<file path="src/rtl/fm_pkg.sv">
// ---------------------------------------------------------------------------
// fm_pkg
// Shared definitions for the multi-channel equal-precision frequency meter:
//   - fm_state_t    : per-channel measurement FSM states
//   - DEF_*         : default parameter values for the meter
//   - CNT_ALL_ONES  : all-ones counter value (sliced to CNT_W by users,
//                     so counters up to MAX_CNT_W bits are supported)
// ---------------------------------------------------------------------------
package fm_pkg;

    typedef enum logic [1:0] {
        IDLE  = 2'd0,
        ARM   = 2'd1,
        COUNT = 2'd2,
        STOP  = 2'd3
    } fm_state_t;

    localparam int DEF_CH_NUM      = 4;
    localparam int DEF_CNT_W       = 32;
    localparam int DEF_SYNC_STAGES = 2;

    localparam int                    MAX_CNT_W    = 64;
    localparam logic [MAX_CNT_W-1:0]  CNT_ALL_ONES = '1;

endpackage

</file>
<file path="src/rtl/fm_channel.sv">
// ---------------------------------------------------------------------------
// fm_channel
// One measurement channel: input synchroniser, rising-edge detector,
// measurement FSM, reference/signal counters and result registers.
//
// Optional feature macro: FM_OVF_SAT_EN
//   defined   : counters saturate; a saturated reference counter in COUNT or
//               STOP publishes all-ones counts with overflow=1 (lost-signal
//               timeout)
//   undefined : counters wrap, no timeout, overflow stays 0
//
// Ports:
//   sysClk, sysRst  clock / asynchronous active-high reset
//   tick_p          one-cycle gate-boundary pulse (already synchronised)
//   sig_in          raw asynchronous measured signal
//   enable          channel enable (sysClk domain)
//   ref_count       sysClk cycles spanning the last measurement
//   sig_count       whole signal periods of the last measurement
//   result_valid    one-cycle pulse when a result is published
//   overflow        overflow qualifier of the last result
// ---------------------------------------------------------------------------
module fm_channel
    import fm_pkg::*;
#(
    parameter int CNT_W       = DEF_CNT_W,
    parameter int SYNC_STAGES = DEF_SYNC_STAGES
) (
    input  logic             sysClk,
    input  logic             sysRst,
    input  logic             tick_p,
    input  logic             sig_in,
    input  logic             enable,
    output logic [CNT_W-1:0] ref_count,
    output logic [CNT_W-1:0] sig_count,
    output logic             result_valid,
    output logic             overflow
);

    localparam logic [CNT_W-1:0] ALL_ONES = CNT_ALL_ONES[CNT_W-1:0];
    localparam logic [CNT_W-1:0] ONE      = CNT_W'(1);

    // Counter increment: saturating when the overflow feature is built in,
    // plain modulo-2^CNT_W otherwise.
    function automatic logic [CNT_W-1:0] cnt_inc(input logic [CNT_W-1:0] v);
`ifdef FM_OVF_SAT_EN
        return (v == ALL_ONES) ? v : v + ONE;
`else
        return v + ONE;
`endif
    endfunction

    logic [SYNC_STAGES-1:0] sync_p0;
    logic                   sig_prev_p1;
    logic                   edge_p;

    fm_state_t              state;
    logic [CNT_W-1:0]       ref_buf;
    logic [CNT_W-1:0]       sig_buf;
    logic                   ovf_q;
    logic                   timeout;

    // ---- stage p0: synchroniser; stage p1: registered rising-edge pulse ----
    always_ff @(posedge sysClk or posedge sysRst) begin
        if (sysRst) begin
            sync_p0     <= '0;
            sig_prev_p1 <= 1'b0;
            edge_p      <= 1'b0;
        end else begin
            sync_p0     <= {sync_p0[SYNC_STAGES-2:0], sig_in};
            sig_prev_p1 <= sync_p0[SYNC_STAGES-1];
            edge_p      <= sync_p0[SYNC_STAGES-1] & ~sig_prev_p1;
        end
    end

`ifdef FM_OVF_SAT_EN
    assign timeout = (ref_buf == ALL_ONES);
`else
    assign timeout = 1'b0;
`endif

    // ---- measurement FSM, counters and result registers ----
    always_ff @(posedge sysClk or posedge sysRst) begin
        if (sysRst) begin
            state        <= IDLE;
            ref_buf      <= '0;
            sig_buf      <= '0;
            ref_count    <= '0;
            sig_count    <= '0;
            result_valid <= 1'b0;
            ovf_q        <= 1'b0;
        end else begin
            result_valid <= 1'b0;
            // Losing the enable abandons any measurement without a publish.
            if (state != IDLE && !enable) begin
                state <= IDLE;
            end else begin
                case (state)
                    IDLE: begin
                        if (tick_p && enable)
                            state <= ARM;
                    end
                    ARM: begin
                        // Start edge: the reference count excludes this cycle.
                        if (edge_p) begin
                            state   <= COUNT;
                            ref_buf <= '0;
                            sig_buf <= '0;
                        end
                    end
                    COUNT: begin
                        if (timeout) begin
                            ref_count    <= ALL_ONES;
                            sig_count    <= ALL_ONES;
                            ovf_q        <= 1'b1;
                            result_valid <= 1'b1;
                            state        <= IDLE;
                        end else begin
                            ref_buf <= cnt_inc(ref_buf);
                            // An edge coincident with the closing tick is
                            // still a whole period inside the gate.
                            if (edge_p)
                                sig_buf <= cnt_inc(sig_buf);
                            if (tick_p)
                                state <= STOP;
                        end
                    end
                    STOP: begin
                        if (timeout) begin
                            ref_count    <= ALL_ONES;
                            sig_count    <= ALL_ONES;
                            ovf_q        <= 1'b1;
                            result_valid <= 1'b1;
                            state        <= IDLE;
                        end else if (edge_p) begin
                            // The stop edge closes the last period and its
                            // cycle is included in the reference count.
                            ref_count    <= cnt_inc(ref_buf);
                            sig_count    <= cnt_inc(sig_buf);
                            ovf_q        <= 1'b0;
                            result_valid <= 1'b1;
                            state        <= IDLE;
                        end else begin
                            ref_buf <= cnt_inc(ref_buf);
                        end
                    end
                    default: state <= IDLE;
                endcase
            end
        end
    end

    assign overflow = ovf_q;

endmodule

</file>
<file path="src/rtl/multi_channel_freq_meter.sv">
// ---------------------------------------------------------------------------
// multi_channel_freq_meter
// Multi-channel equal-precision frequency meter. A shared real-time gate tick
// opens and closes each channel's gate, aligned to that channel's own signal
// edges, so every result spans a whole number of signal periods.
// Frequency = sigCount * f_sysClk / refCount (computed downstream).
//
// Optional feature macro: FM_OVF_SAT_EN (saturating counters, lost-signal
// timeout and overflow flag; see fm_channel).
//
// Ports:
//   sysClk       system/reference clock
//   sysRst       asynchronous active-high reset
//   gateTick     asynchronous gate tick, rising edge = gate boundary
//   sigIn        CH_NUM asynchronous measured signals
//   chEnable     CH_NUM per-channel enables (sysClk domain)
//   refCount     CH_NUM*CNT_W packed reference counts, ch n at [n*CNT_W +: CNT_W]
//   sigCount     CH_NUM*CNT_W packed signal-period counts, same packing
//   resultValid  CH_NUM one-cycle publish pulses
//   overflow     CH_NUM overflow qualifiers of the last results
// ---------------------------------------------------------------------------
module multi_channel_freq_meter
    import fm_pkg::*;
#(
    parameter int CH_NUM      = DEF_CH_NUM,
    parameter int CNT_W       = DEF_CNT_W,
    parameter int SYNC_STAGES = DEF_SYNC_STAGES
) (
    input  logic                    sysClk,
    input  logic                    sysRst,
    input  logic                    gateTick,
    input  logic [CH_NUM-1:0]       sigIn,
    input  logic [CH_NUM-1:0]       chEnable,
    output logic [CH_NUM*CNT_W-1:0] refCount,
    output logic [CH_NUM*CNT_W-1:0] sigCount,
    output logic [CH_NUM-1:0]       resultValid,
    output logic [CH_NUM-1:0]       overflow
);

    logic [SYNC_STAGES-1:0] tick_sync_p0;
    logic                   tick_prev_p1;
    logic                   tick_p;

    // ---- stage p0: gate tick synchroniser; stage p1: registered edge pulse ----
    always_ff @(posedge sysClk or posedge sysRst) begin
        if (sysRst) begin
            tick_sync_p0 <= '0;
            tick_prev_p1 <= 1'b0;
            tick_p       <= 1'b0;
        end else begin
            tick_sync_p0 <= {tick_sync_p0[SYNC_STAGES-2:0], gateTick};
            tick_prev_p1 <= tick_sync_p0[SYNC_STAGES-1];
            tick_p       <= tick_sync_p0[SYNC_STAGES-1] & ~tick_prev_p1;
        end
    end

    for (genvar n = 0; n < CH_NUM; n++) begin : g_ch
        fm_channel #(
            .CNT_W       (CNT_W),
            .SYNC_STAGES (SYNC_STAGES)
        ) u_ch (
            .sysClk       (sysClk),
            .sysRst       (sysRst),
            .tick_p       (tick_p),
            .sig_in       (sigIn[n]),
            .enable       (chEnable[n]),
            .ref_count    (refCount[n*CNT_W +: CNT_W]),
            .sig_count    (sigCount[n*CNT_W +: CNT_W]),
            .result_valid (resultValid[n]),
            .overflow     (overflow[n])
        );
    end

endmodule
</file>
<file path="config.mk">
export PLATFORM = ihp-sg13g2
export DESIGN_NAME = multi_channel_freq_meter
export DESIGN_NICKNAME = d
export VERILOG_FILES = /design/src/rtl/fm_pkg.sv /design/src/rtl/fm_channel.sv /design/src/rtl/multi_channel_freq_meter.sv
export SDC_FILE = /design/constraint.sdc
export NUM_CORES = 1
export LEC_CHECK = 0
export ABC_AREA = 1
export ABC_CLOCK_PERIOD_IN_PS = 4980
export CAP_MARGIN = 20
export CORE_UTILIZATION = 55
export CTS_CLUSTER_DIAMETER = 150
export DETAILED_ROUTE_END_ITERATION = 8
export DONT_BUFFER_PORTS = 1
export GPL_TIMING_DRIVEN = 0
export HOLD_SLACK_MARGIN = 0.15
export PLACE_DENSITY_LB_ADDON = 0.1
export SYNTH_ARGS = -nofsm -noshare
export SYNTH_HDL_FRONTEND = slang
export SYNTH_HIERARCHICAL = 1
export SYNTH_SLANG_ARGS = --single-unit
</file>
<file path="constraint.sdc">
create_clock -name sysClk -period 4.98 [get_ports sysClk]
set_input_delay 0.747 -clock sysClk [delete_from_list [all_inputs] [get_ports sysClk]]
set_output_delay 0.747 -clock sysClk [all_outputs]
set_load 0.02 [all_outputs]
</file>
==> results of run 1 <==
synthesized netlist by cell type (31+ instances only):
library cell / count
dfrbpq_1: 544
nand2_1: 377
o21ai_1: 264
inv_1: 235
nor2_1: 201
a21oi_1: 161
xnor2_1: 143
mux2_1: 119
buf_1: 86
nand3_1: 78
nand2b_1: 39
nand4_1: 31
placed cells by master (no fill, tap or decap), types with 3 or more instances in the layout:
cell type,Yosys,routed
dfrbpq_1,544,544
nand2_1,377,377
buf_1,86,264
o21ai_1,264,264
inv_1,235,235
nor2_1,201,201
a21oi_1,161,161
xnor2_1,143,143
mux2_1,119,119
buf_16,0,97
nand3_1,78,78
nand2b_1,39,39
nand4_1,31,31
nor3_2,27,27
nor2b_1,20,20
xor2_1,20,20
nor2_2,16,16
and2_1,13,13
nor3_1,10,10
nand2_2,9,9
buf_4,7,7
inv_2,4,4
and3_1,4,4
a22oi_1,4,4
nand2b_2,4,4
tielo,4,4
nor4_1,3,3
a21o_1,3,3
routing by layer:
metal | up-vias | GRT usage (%) | wire [um] | share of wire [%]
Metal3 | 254 | 16.4 | 35400 | 44
Metal5 | - | 0 | 24 | 0.030
Metal4 | 2 | 0.257 | 1790 | 2.3
Metal1 | 8915 | - | - | -
Metal2 | 8128 | 25.3 | 42400 | 53
metrics by stage:
stage          power [W]  hold slack (ps)  util [%]  instances
2_1_floorplan    0.00892              184         -       2430
3_3_place_gp     0.00933              185      55.7       2430
4_1_cts           0.0135              191      62.9       2705
5_1_grt           0.0139              191      62.9       2705
3_5_place_dp     0.00938              185      57.4       2608
6_report          0.0135              191      62.9       2705
flip-flops by register name (all words and copies together) (netlist names):
register / cells
g_ch.u_ch/state: 8
tick_p: 1
g_ch.u_ch/result_valid: 4
g_ch.u_ch/sig_prev_p1: 4
tick_sync_p0: 2
tick_prev_p1: 1
g_ch.u_ch/ref_count: 128
g_ch.u_ch/edge_p: 4
g_ch.u_ch/sig_buf: 128
g_ch.u_ch/sync_p0: 8
g_ch.u_ch/sig_count: 128
g_ch.u_ch/ref_buf: 128
final timing paths:
check	slack (ps)	cells after the start	endpoint
max	1810	15	g_ch[3].u_ch/sig_count[31]
min	190	0	g_ch[0].u_ch/sync_p0[1]
max reg2reg	1810	15	g_ch[3].u_ch/sig_count[31]
min reg2reg	190	0	g_ch[0].u_ch/sync_p0[1]
max in group asynchronous	3400	5	g_ch[0].u_ch/ref_count[23]
min in group asynchronous	630	1	tick_prev_p1
where the power goes:
part | switching, W | internal (W)
Combinational | 0.000663 | 0.000504
Sequential | 0.000838 | 0.00732
Clock | 0.00133 | 0.00282
cells by family (layout without fill, tap and decap cells):
group                     count (synthesis)  after routing  share of synthesized area [%]
muxes                                   119            119                           4.90
DFF                                     544            544                           60.5
buffers and inverters                   335            610                           4.71
AOI/OAI and AO/OA                       432            432                           8.93
xor gates and xnor gates                163            163                           5.37
and+or+nand+nor                         833            833                           15.5
other                                     4              4                         0.0659
cell type report:
| class | count | share of cell area [%] |
|---|---|---|
| Tie cell | 4 | 0.0583 |
| Timing Repair Buffer | 178 | 2.60 |
| Clock buffer | 97 | 8.84 |
| Sequential cell | 544 | 53.6 |
| Multi-Input combinational cell | 1547 | 30.8 |
| Buffer | 95 | 1.52 |
| Inverter | 240 | 2.65 |
worst reg2reg max path, stage delays in order, from the launching register on:
cell and delay, ps:
dfrbpq_1 180, buf_8 80, nand3_1 200, nor3_2 180
nand4_1 270, nor3_2 220, nand4_1 270, nor3_2 180
nand4_1 260, nor3_2 220, nand4_1 330, nor3_2 270
nand3_1 210, nand2b_2 60, nand3_1 70, nand2_1 40
==> run_results.csv, run 1 <==
group,metric,value,unit
run_status,outcome,"complete, but fails checks",
run_status,violations,"fanout limit",
pwr,pwr_density_cell,271,nW/um^2
route,avgViaCountPerCell,6.40,
cells_and_area,multiInputGateArea,15300,sq um
placement,dpl-instance-area,45400,sq um
global_route,grt_overflow,0,
setup_path,timing.critical_path.arrival,3380,ps
logic_synthesis,synthesis.area,44100,sq um
logic_synthesis,synthesis.area_per_instance,18.1,sq um
cells_and_area,finalNetCount,2706,
hold_path,min_delay_startpoint,"g_ch[0].u_ch/sync_p0[0]",
timing,period_minus_slack,3170,ps
floorplan,number_of_tap_instances,0,
setup_path,timing_worst_setup_path_type,"reg2reg",
route,post-route-drc-count,0,
logic_synthesis,synth_top_flop_cell,"dfrbpq_1",
setup_path,crit_buf_inv,1,
timing,slew_headroom,85.2,%
setup_path,cp_max_fo,6,
setup_path,crit_slowest_cell,"nand4_1",
cells_and_area,area.sequential,26600,sq um
setup_path,cp_cell_sequence,"buf_8 > nand3_1 > nor3_2 > nand4_1 > nor3_2 > nand4_1 > nor3_2 > nand4_1 > nor3_2 > nand4_1 > nor3_2 > nand3_1 > nand2b_2 > nand3_1 > nand2_1",
clock_tree,worstSkewPairLatency,320,ps
timing,post-route-worst-setup-slack,1810,ps
global_route,grt_pass1_wl,126,mm
logic_synthesis,synthCells,2430,
pwr,total_leakage_power,2160,nW
clock_tree,clock-root-buffer,"buf_16",
timing,final-max-slew-violation-count,0,
timing,timing.clock.skew,6.44,ps
logic_synthesis,synthDominantCellAreaShare,60.5,%
setup_path,path_delay_family,"simple AND/OR/NAND/NOR gates",
setup_path,start_kind,"flop",
placement,port_buffers,0,
logic_synthesis,synth_cell_type_count,31,
setup_path,startpoint,"g_ch[3].u_ch/sig_buf[0]",
timing,rsz0062_at_grt,"no",
floorplan,num_io_pins,275,
floorplan,die-area,101000,sq um
logic_synthesis,postSynthNetCount,2441,
setup_path,critical-path-max-stage-delay,330,ps
hold_path,hold_class,"reg2reg",
clock_tree,post-cts-setup-buffer-count,0,
floorplan,number_of_cell_rows,74,
clock_tree,ctsResizeCount,0,
cells_and_area,antenna_cells_inserted,0,
job,timing.max_cap.violations,0,
cells_and_area,drive_above_1_share,6.21,%
clock_tree,clock_tree_from_tritoncts,"done",
logic_synthesis,synth_area_leader_cell,"dfrbpq_1",
clock_tree,clock_sink_count,544,
timing,setup_viol_count_final,0,
placement,pre_cts_ws,1820,ps
timing,number_of_hold_violations_in_the_final_report,0,
floorplan,fp.coreArea,79100,sq um
timing,fanout_violations,1,
setup_path,endpoint_kind,"flop",
cells_and_area,final.fill_count,3774,
pwr,vdd.ir_drop.worst,4.61,mV
route,wl_per_cell,29.4,um
timing,timing.fmax,315,MHz
clock_tree,htree_num_levels,4,
logic_synthesis,synth_seq_cells,544,
logic_synthesis,proportion_of_synthesized_chip_area_in_sequential_cells,60.5,%
route,vias,17300,
floorplan,floorplan.die.height,318,um
cells_and_area,fin_area,49800,sq um
clock_tree,hold_buffers,0,
route,routed_antenna_nets,0,
clock_tree,cts_buffer_depth,3,
timing,sum_of_negative_setup_slack,0,ps
timing,part_of_the_cycle_the_worst_path_needs,63.7,%
global_route,number_of_antenna_violations_at_the_first_check_in_global_routing,2,
clock_tree,clkSlewWorstSetupHoldPaths,30,ps
global_route,grt_max_degree,17,
global_route,global_route.usage.total,10.3,%
cells_and_area,flow.area_growth_from_synthesis,12.9,%
logic_synthesis,yosys_warnings,7,
setup_path,timing.critical_path.required,5190,ps
clock_tree,number_of_cts_inserted_buffers,85,
placement,globalplace.congestion,0.520,
placement,place_hpwl,60.5,mm
setup_path,crit_top_cell,"nor3_2",
setup_path,r2r-start,"g_ch[3].u_ch/sig_buf[0]",
global_route,first_global_vias,18200,
floorplan,die_width,318,um
route,drt_pass1_iterations,5,
logic_synthesis,ys_top_cells_by_area,"dfrbpq_1, nand2_1, o21ai_1",
timing,max_slew.worst_pin.slew,370,ps
floorplan,floorplan.initialDensity,55.7,%
route,initialDrtViolationCount,818,
route,finalWirelength,79.6,mm
Power figures use the tool's default switching activity.
==> run 2, diff against run 1 <==
Settings changed: ABC_CLOCK_PERIOD_IN_PS 4980 to 3200.
Clock period 4.98 ns to 3.2 ns, I/O delays scaled along.
==> run 2 against run 1 <==
Net effect: the run still ends with fanout limit unresolved; wire length up 0.53%; sequential cell count unchanged; fmax grew 7.1%; largest cell class unchanged; worst hold slack about the same; clock skew about the same; global-route usage about the same; register-to-register slack worse by 1600 ps; via count grew 0.58%; die area unchanged; sequential share of layout area decreased by 0.38 points.
==> run_results.csv, run 2 (same netlist as run 1, synthesis figures left out) <==
group,metric,value,unit
route,routed_antenna_nets,0,
cells_and_area,area.sequential,26600,sq um
global_route,number_of_antenna_violations_at_the_first_check_in_global_routing,0,
pwr,vdd.ir_drop.worst,7.20,mV
timing,slew_headroom,85.3,%
floorplan,num_io_pins,275,
clock_tree,clock_sink_count,544,
clock_tree,number_of_cts_inserted_buffers,85,
clock_tree,cts_buffer_depth,3,
cells_and_area,fin_area,50100,sq um
cells_and_area,finalNetCount,2743,
timing,timing.clock.skew,6.42,ps
placement,place.detailed.instances,2608,
timing,timing.fmax,338,MHz
timing,max_slew.worst_pin.slew,368,ps
route,finalWirelength,80.0,mm
setup_path,timing_worst_setup_path_type,"reg2reg",
clock_tree,clock-root-buffer,"buf_16",
timing,sum_of_negative_setup_slack,0,ps
setup_path,rr_endpoint,"g_ch[0].u_ch/sig_count[30]",
timing,number_of_hold_violations_in_the_final_report,0,
route,post-route-drc-count,0,
run_status,outcome,"complete, but fails checks",
pwr,pwr_density_cell,419,nW/um^2
timing,setup_viol_count_final,0,
setup_path,timing.critical_path.arrival,3170,ps
timing,part_of_the_cycle_the_worst_path_needs,92.5,%
clock_tree,clkSlewWorstSetupHoldPaths,20,ps
placement,place_hpwl,60.5,mm
clock_tree,worstSkewPairLatency,320,ps
setup_path,endpoint_kind,"flop",
setup_path,cp_max_fo,5,
job,timing.max_cap.violations,0,
floorplan,number_of_tap_instances,0,
route,drt_pass1_iterations,4,
cells_and_area,drive_above_1_share,6.46,%
setup_path,r2r-start,"g_ch[0].u_ch/sig_buf[0]",
cells_and_area,antenna_cells_inserted,0,
global_route,global_route.usage.total,10.3,%
pwr,total_leakage_power,2140,nW
run_status,violations,"fanout limit",
timing,final-max-slew-violation-count,0,
hold_path,min_delay_startpoint,"g_ch[0].u_ch/sync_p0[0]",
setup_path,r2r_slack,240,ps
setup_path,start_kind,"flop",
timing,period_minus_slack,2960,ps
floorplan,number_of_cell_rows,74,
placement,globalplace.congestion,0.520,
floorplan,floorplan.die.height,318,um
route,wl_per_cell,29.2,um
placement,port_buffers,0,
hold_path,hold_class,"reg2reg",
hold_path,worstHoldPathCells,0,
clock_tree,htree_num_levels,4,
clock_tree,clock_tree_from_tritoncts,"done",
cells_and_area,multiInputGateArea,15300,sq um
setup_path,ff2ff_path_depth,14,
cells_and_area,flow.area_growth_from_synthesis,13.7,%
global_route,grt_max_degree,17,
route,avgViaCountPerCell,6.35,
floorplan,fp.coreArea,79100,sq um
global_route,grt_overflow,0,
timing,fanout_violations,1,
setup_path,timing.critical_path.required,3400,ps
floorplan,die_width,318,um
floorplan,floorplan.initialDensity,55.7,%
global_route,first_global_vias,18300,
cells_and_area,final.fill_count,3757,
placement,dpl-instance-area,45400,sq um
global_route,grt_pass1_wl,126,mm
route,initialDrtViolationCount,876,
route,vias,17400,
floorplan,die-area,101000,sq um
cells_and_area,layout_commonest_cell,"dfrbpq_1",
cells_and_area,post_layout_nonfiller_instances,2742,
hold_path,holdPathEnd,"g_ch[0].u_ch/sync_p0[1]",
cells_and_area,layout_common_cells,"dfrbpq_1, nand2_1, buf_1, o21ai_1, inv_1",
## run 2: changes by cell type in the layout (fill, tap and decap cells not counted), sizes merged
cell,previous run,this run
buf,370,402
dlygate4sd3,0,5
## run 2: final cells by class
type / count / area share [%]
sequential: 544 / 53.2
multi-input combinational: 1547 / 30.6
clock buffer: 97 / 8.78
timing repair buffer: 215 / 3.27
inverter: 240 / 2.63
buffer: 95 / 1.51
tie: 4 / 0.0579
## run 2: how the worst max path moves through the flow
stage,slack [ps],startpoint,cells after the start,endpoint
after floorplan,210,sysRst,1,g_ch[0].u_ch/edge_p
after global routing,-40,g_ch[0].u_ch/ref_buf[0],18,g_ch[0].u_ch/ref_buf[29]
after global placement,-680,sysRst,1,g_ch[1].u_ch/sig_count[9]
after CTS,20,g_ch[3].u_ch/sig_buf[0],15,g_ch[3].u_ch/sig_count[31]
after detailed placement,40,g_ch[3].u_ch/sig_buf[0],15,g_ch[3].u_ch/sig_count[31]
final,240,g_ch[0].u_ch/sig_buf[0],14,g_ch[0].u_ch/sig_count[30]
## run 2: per-layer routing
layer | track usage, % | vias to the layer above | routed length, um
Metal1 | - | 8993 | -
Metal2 | 25.3 | 8189 | 42800
Metal3 | 16.4 | 215 | 35500
Metal5 | 0 | - | 0
Metal4 | 0.257 | 2 | 1620
## run 2: through the flow
stage                     hold slack [ps]  total power (W)  utilization, %  setup slack (ps)
after floorplan                       184           0.0139               -               206
after global placement                185           0.0145            55.7              -684
after detailed placement              185           0.0146            57.4              38.9
after CTS                             191           0.0211            63.0              24.0
after global routing                  191           0.0217            63.4             -35.1
final                                 191           0.0210            63.4               239
## run 2: report_power, final
| part | switching [W] | total [W] | internal (W) |
|---|---|---|---|
| logic | 0.00104 | 0.00182 | 0.000788 |
| registers | 0.00130 | 0.0127 | 0.0114 |
| clock network | 0.00208 | 0.00648 | 0.00440 |
## run 2: timing repair
action / in CTS / in global routing
endpoints found under the setup margin: 0 / 68
gates resized for setup: 0 / 1
endpoints found under the hold margin: 5 / 0
hold buffers: 5 / 0
setup buffers: 0 / 32
## run 2: critical path: stages (launching register included)
cell and delay, ps:
dfrbpq_1 240, nand2_2 100, nor3_2 150, nand4_1 210, nor3_2 170, nand4_1 280
nor3_2 190, nand4_1 280, nor3_2 200, nand4_1 290, nor3_2 240, nand4_1 280
nand2_2 70, nand3_1 100, nand2_1 50
==> run 3, diff against run 2 <==
Settings changed: CTS_BUF_LIST set to sg13g2_buf_8.
==> run 3 against run 2 <==
Net effect: the run still ends with fanout limit unresolved; die area stayed put; wire length is 0.79% lower; via count is 0.23% lower; critical endpoint unchanged; worst setup slack better by 20 ps; sequential share of layout area is 2.3 points higher; sequential power hardly changed; register-to-register slack better by 20 ps.
==> run_results.csv, run 3 (same netlist as run 1, synthesis figures left out) <==
group,metric,value,unit
timing,fanout_violations,1,
route,routed_antenna_nets,0,
floorplan,number_of_tap_instances,0,
floorplan,die-area,101000,sq um
job,timing.max_cap.violations,0,
pwr,pwr_density_cell,384,nW/um^2
placement,dpl-instance-area,45400,sq um
route,wl_per_cell,28.9,um
global_route,groute.layer.metal3.usage,16.4,%
placement,place_hpwl,60.5,mm
global_route,first_global_vias,18200,
cells_and_area,drive_above_1_share,6.49,%
timing,timing.clock.skew,10.2,ps
route,vias,17400,
run_status,outcome,"complete, but fails checks",
floorplan,floorplan.initialDensity,55.7,%
cells_and_area,finalNetCount,2744,
setup_path,critical-path-max-stage-delay,280,ps
timing,period_minus_slack,2940,ps
clock_tree,worstSkewPairLatency,350,ps
clock_tree,clock-root-buffer,"buf_8",
cells_and_area,fin_area,48000,sq um
cells_and_area,layout_common_cells,"dfrbpq_1, nand2_1, buf_1, o21ai_1, inv_1",
floorplan,die_width,318,um
floorplan,fp.coreArea,79100,sq um
cells_and_area,layout_commonest_cell,"dfrbpq_1",
global_route,global_route.usage.total,10.2,%
pwr,total_leakage_power,2200,nW
setup_path,timing.critical_path.required,3440,ps
floorplan,number_of_cell_rows,74,
cells_and_area,post_layout_nonfiller_instances,2743,
clock_tree,htree_num_levels,4,
setup_path,endpoint_kind,"flop",
global_route,grt_max_degree,17,
setup_path,timing.critical_path.arrival,3180,ps
route,finalWirelength,79.4,mm
timing,sum_of_negative_setup_slack,0,ps
global_route,grt_busiest_layer,"Metal2",
route,dr_wl_metal3,35.4,mm
timing,slew_headroom,85.4,%
timing,setup_viol_count_final,0,
route,post-route-drc-count,0,
timing,max_slew.worst_pin.slew,366,ps
timing,timing.fmax,340,MHz
floorplan,floorplan.die.height,318,um
route,dr_wl_metal4,1.63,mm
timing,worst_hold_slack,194,ps
setup_path,crit_slowest_cell,"nand4_1",
route,drt-metal2-wl,42.4,mm
route,initialDrtViolationCount,845,
global_route,groute.layer.metal4.usage,0.210,%
run_status,violations,"fanout limit",
timing,part_of_the_cycle_the_worst_path_needs,91.9,%
cells_and_area,flow.area_growth_from_synthesis,8.94,%
cells_and_area,antenna_cells_inserted,0,
placement,globalplace.congestion,0.520,
cells_and_area,multiInputGateArea,15300,sq um
global_route,grt_pass1_wl,124,mm
setup_path,timing_worst_setup_path_type,"reg2reg",
global_route,number_of_antenna_violations_at_the_first_check_in_global_routing,0,
timing,number_of_hold_violations_in_the_final_report,0,
pwr,vdd.ir_drop.worst,3.75,mV
hold_path,hold_class,"reg2reg",
placement,port_buffers,0,
clock_tree,cts_buffer_depth,3,
global_route,grt_overflow,0,
global_route,global_route.usage.metal2,24.9,%
cells_and_area,area.sequential,26600,sq um
route,drt_pass1_iterations,5,
clock_tree,clock_sink_count,544,
floorplan,num_io_pins,275,
clock_tree,clock_tree_from_tritoncts,"done",
clock_tree,number_of_cts_inserted_buffers,85,
cells_and_area,final.fill_count,3960,
setup_path,cp_cell_sequence,"nand2_2 > nor3_2 > nand4_1 > buf_2 > nor3_2 > nand4_1 > nor3_2 > nand4_1 > nor3_2 > nand4_1 > nor3_2 > nand4_1 > nand2_2 > nand3_1 > nand2_1",
setup_path,start_kind,"flop",
pwr,finalPower,0.0184,W
route,avgViaCountPerCell,6.33,
setup_path,cp_max_fo,5,
clock_tree,clkSlewWorstSetupHoldPaths,30,ps
timing,final-max-slew-violation-count,0,
placement,place.detailed.instances,2608,
run 3: changes by cell type in the layout (fill, tap and decap cells not counted):
cell | before | now
buf_16 | 97 | 0
buf_2 | 6 | 7
buf_8 | 1 | 98
run 3: repair_timing:
| action | in CTS | in global routing |
|---|---|---|
| endpoints found under the setup margin | 0 | 66 |
| setup buffers | 0 | 33 |
| resized for setup | 0 | 1 |
| hold buffers | 5 | 0 |
| hold endpoints to repair | 5 | 0 |
run 3: area by class of cell:
cell class              count  share of cell area (%)
inverters                 240                    2.75
multi-input cells        1547                    31.9
flip-flops and latches    544                    55.5
tie cells                   4                  0.0605
repair buffers            216                    3.43
plain buffers              95                    1.58
clock buffers              97                    4.77
run 3: per-stage QoR:
stage | setup slack, ps | utilization, %
floorplan | 206 | -
global placement | -684 | 55.7
detailed placement | 38.9 | 57.4
CTS | 21.9 | 60.4
global route | -26.5 | 60.7
finish | 258 | 60.7
run 3: worst max-delay path, delay by kind of cell, from the launching register on:
kind / cells / cell delay (ps)
AND/OR/NAND/NOR: 14 / 2460
buffers and inverters: 1 / 120
flip-flops: 1 / 240
run 3: layer usage:
metal / part of all wire [%] / vias up
Metal1: - / 8989
Metal2: 53 / 8138
Metal3: 45 / 230
Metal4: 2.1 / 2
Metal5: 0 / -
run 3: power by group:
part	internal [W]	switching [W]
clock	0.00223	0.00170
sequential	0.0114	0.00131
combinational	0.000788	0.00103
total	0.0144	0.00404
run 3: worst paths after layout:
path                       cells past startpoint  slack [ps]               startpoint                          to
hold reg to reg                                0         190  g_ch[3].u_ch/sync_p0[0]     g_ch[3].u_ch/sync_p0[1]
min in group asynchronous                      1         340                   sysRst                      tick_p
hold / removal                                 0         190  g_ch[3].u_ch/sync_p0[0]     g_ch[3].u_ch/sync_p0[1]
max in group asynchronous                      5        1920                   sysRst     g_ch[0].u_ch/ref_buf[2]
setup reg to reg                              15         260  g_ch[0].u_ch/sig_buf[0]  g_ch[0].u_ch/sig_count[30]
setup / recovery                              15         260  g_ch[0].u_ch/sig_buf[0]  g_ch[0].u_ch/sig_count[30]
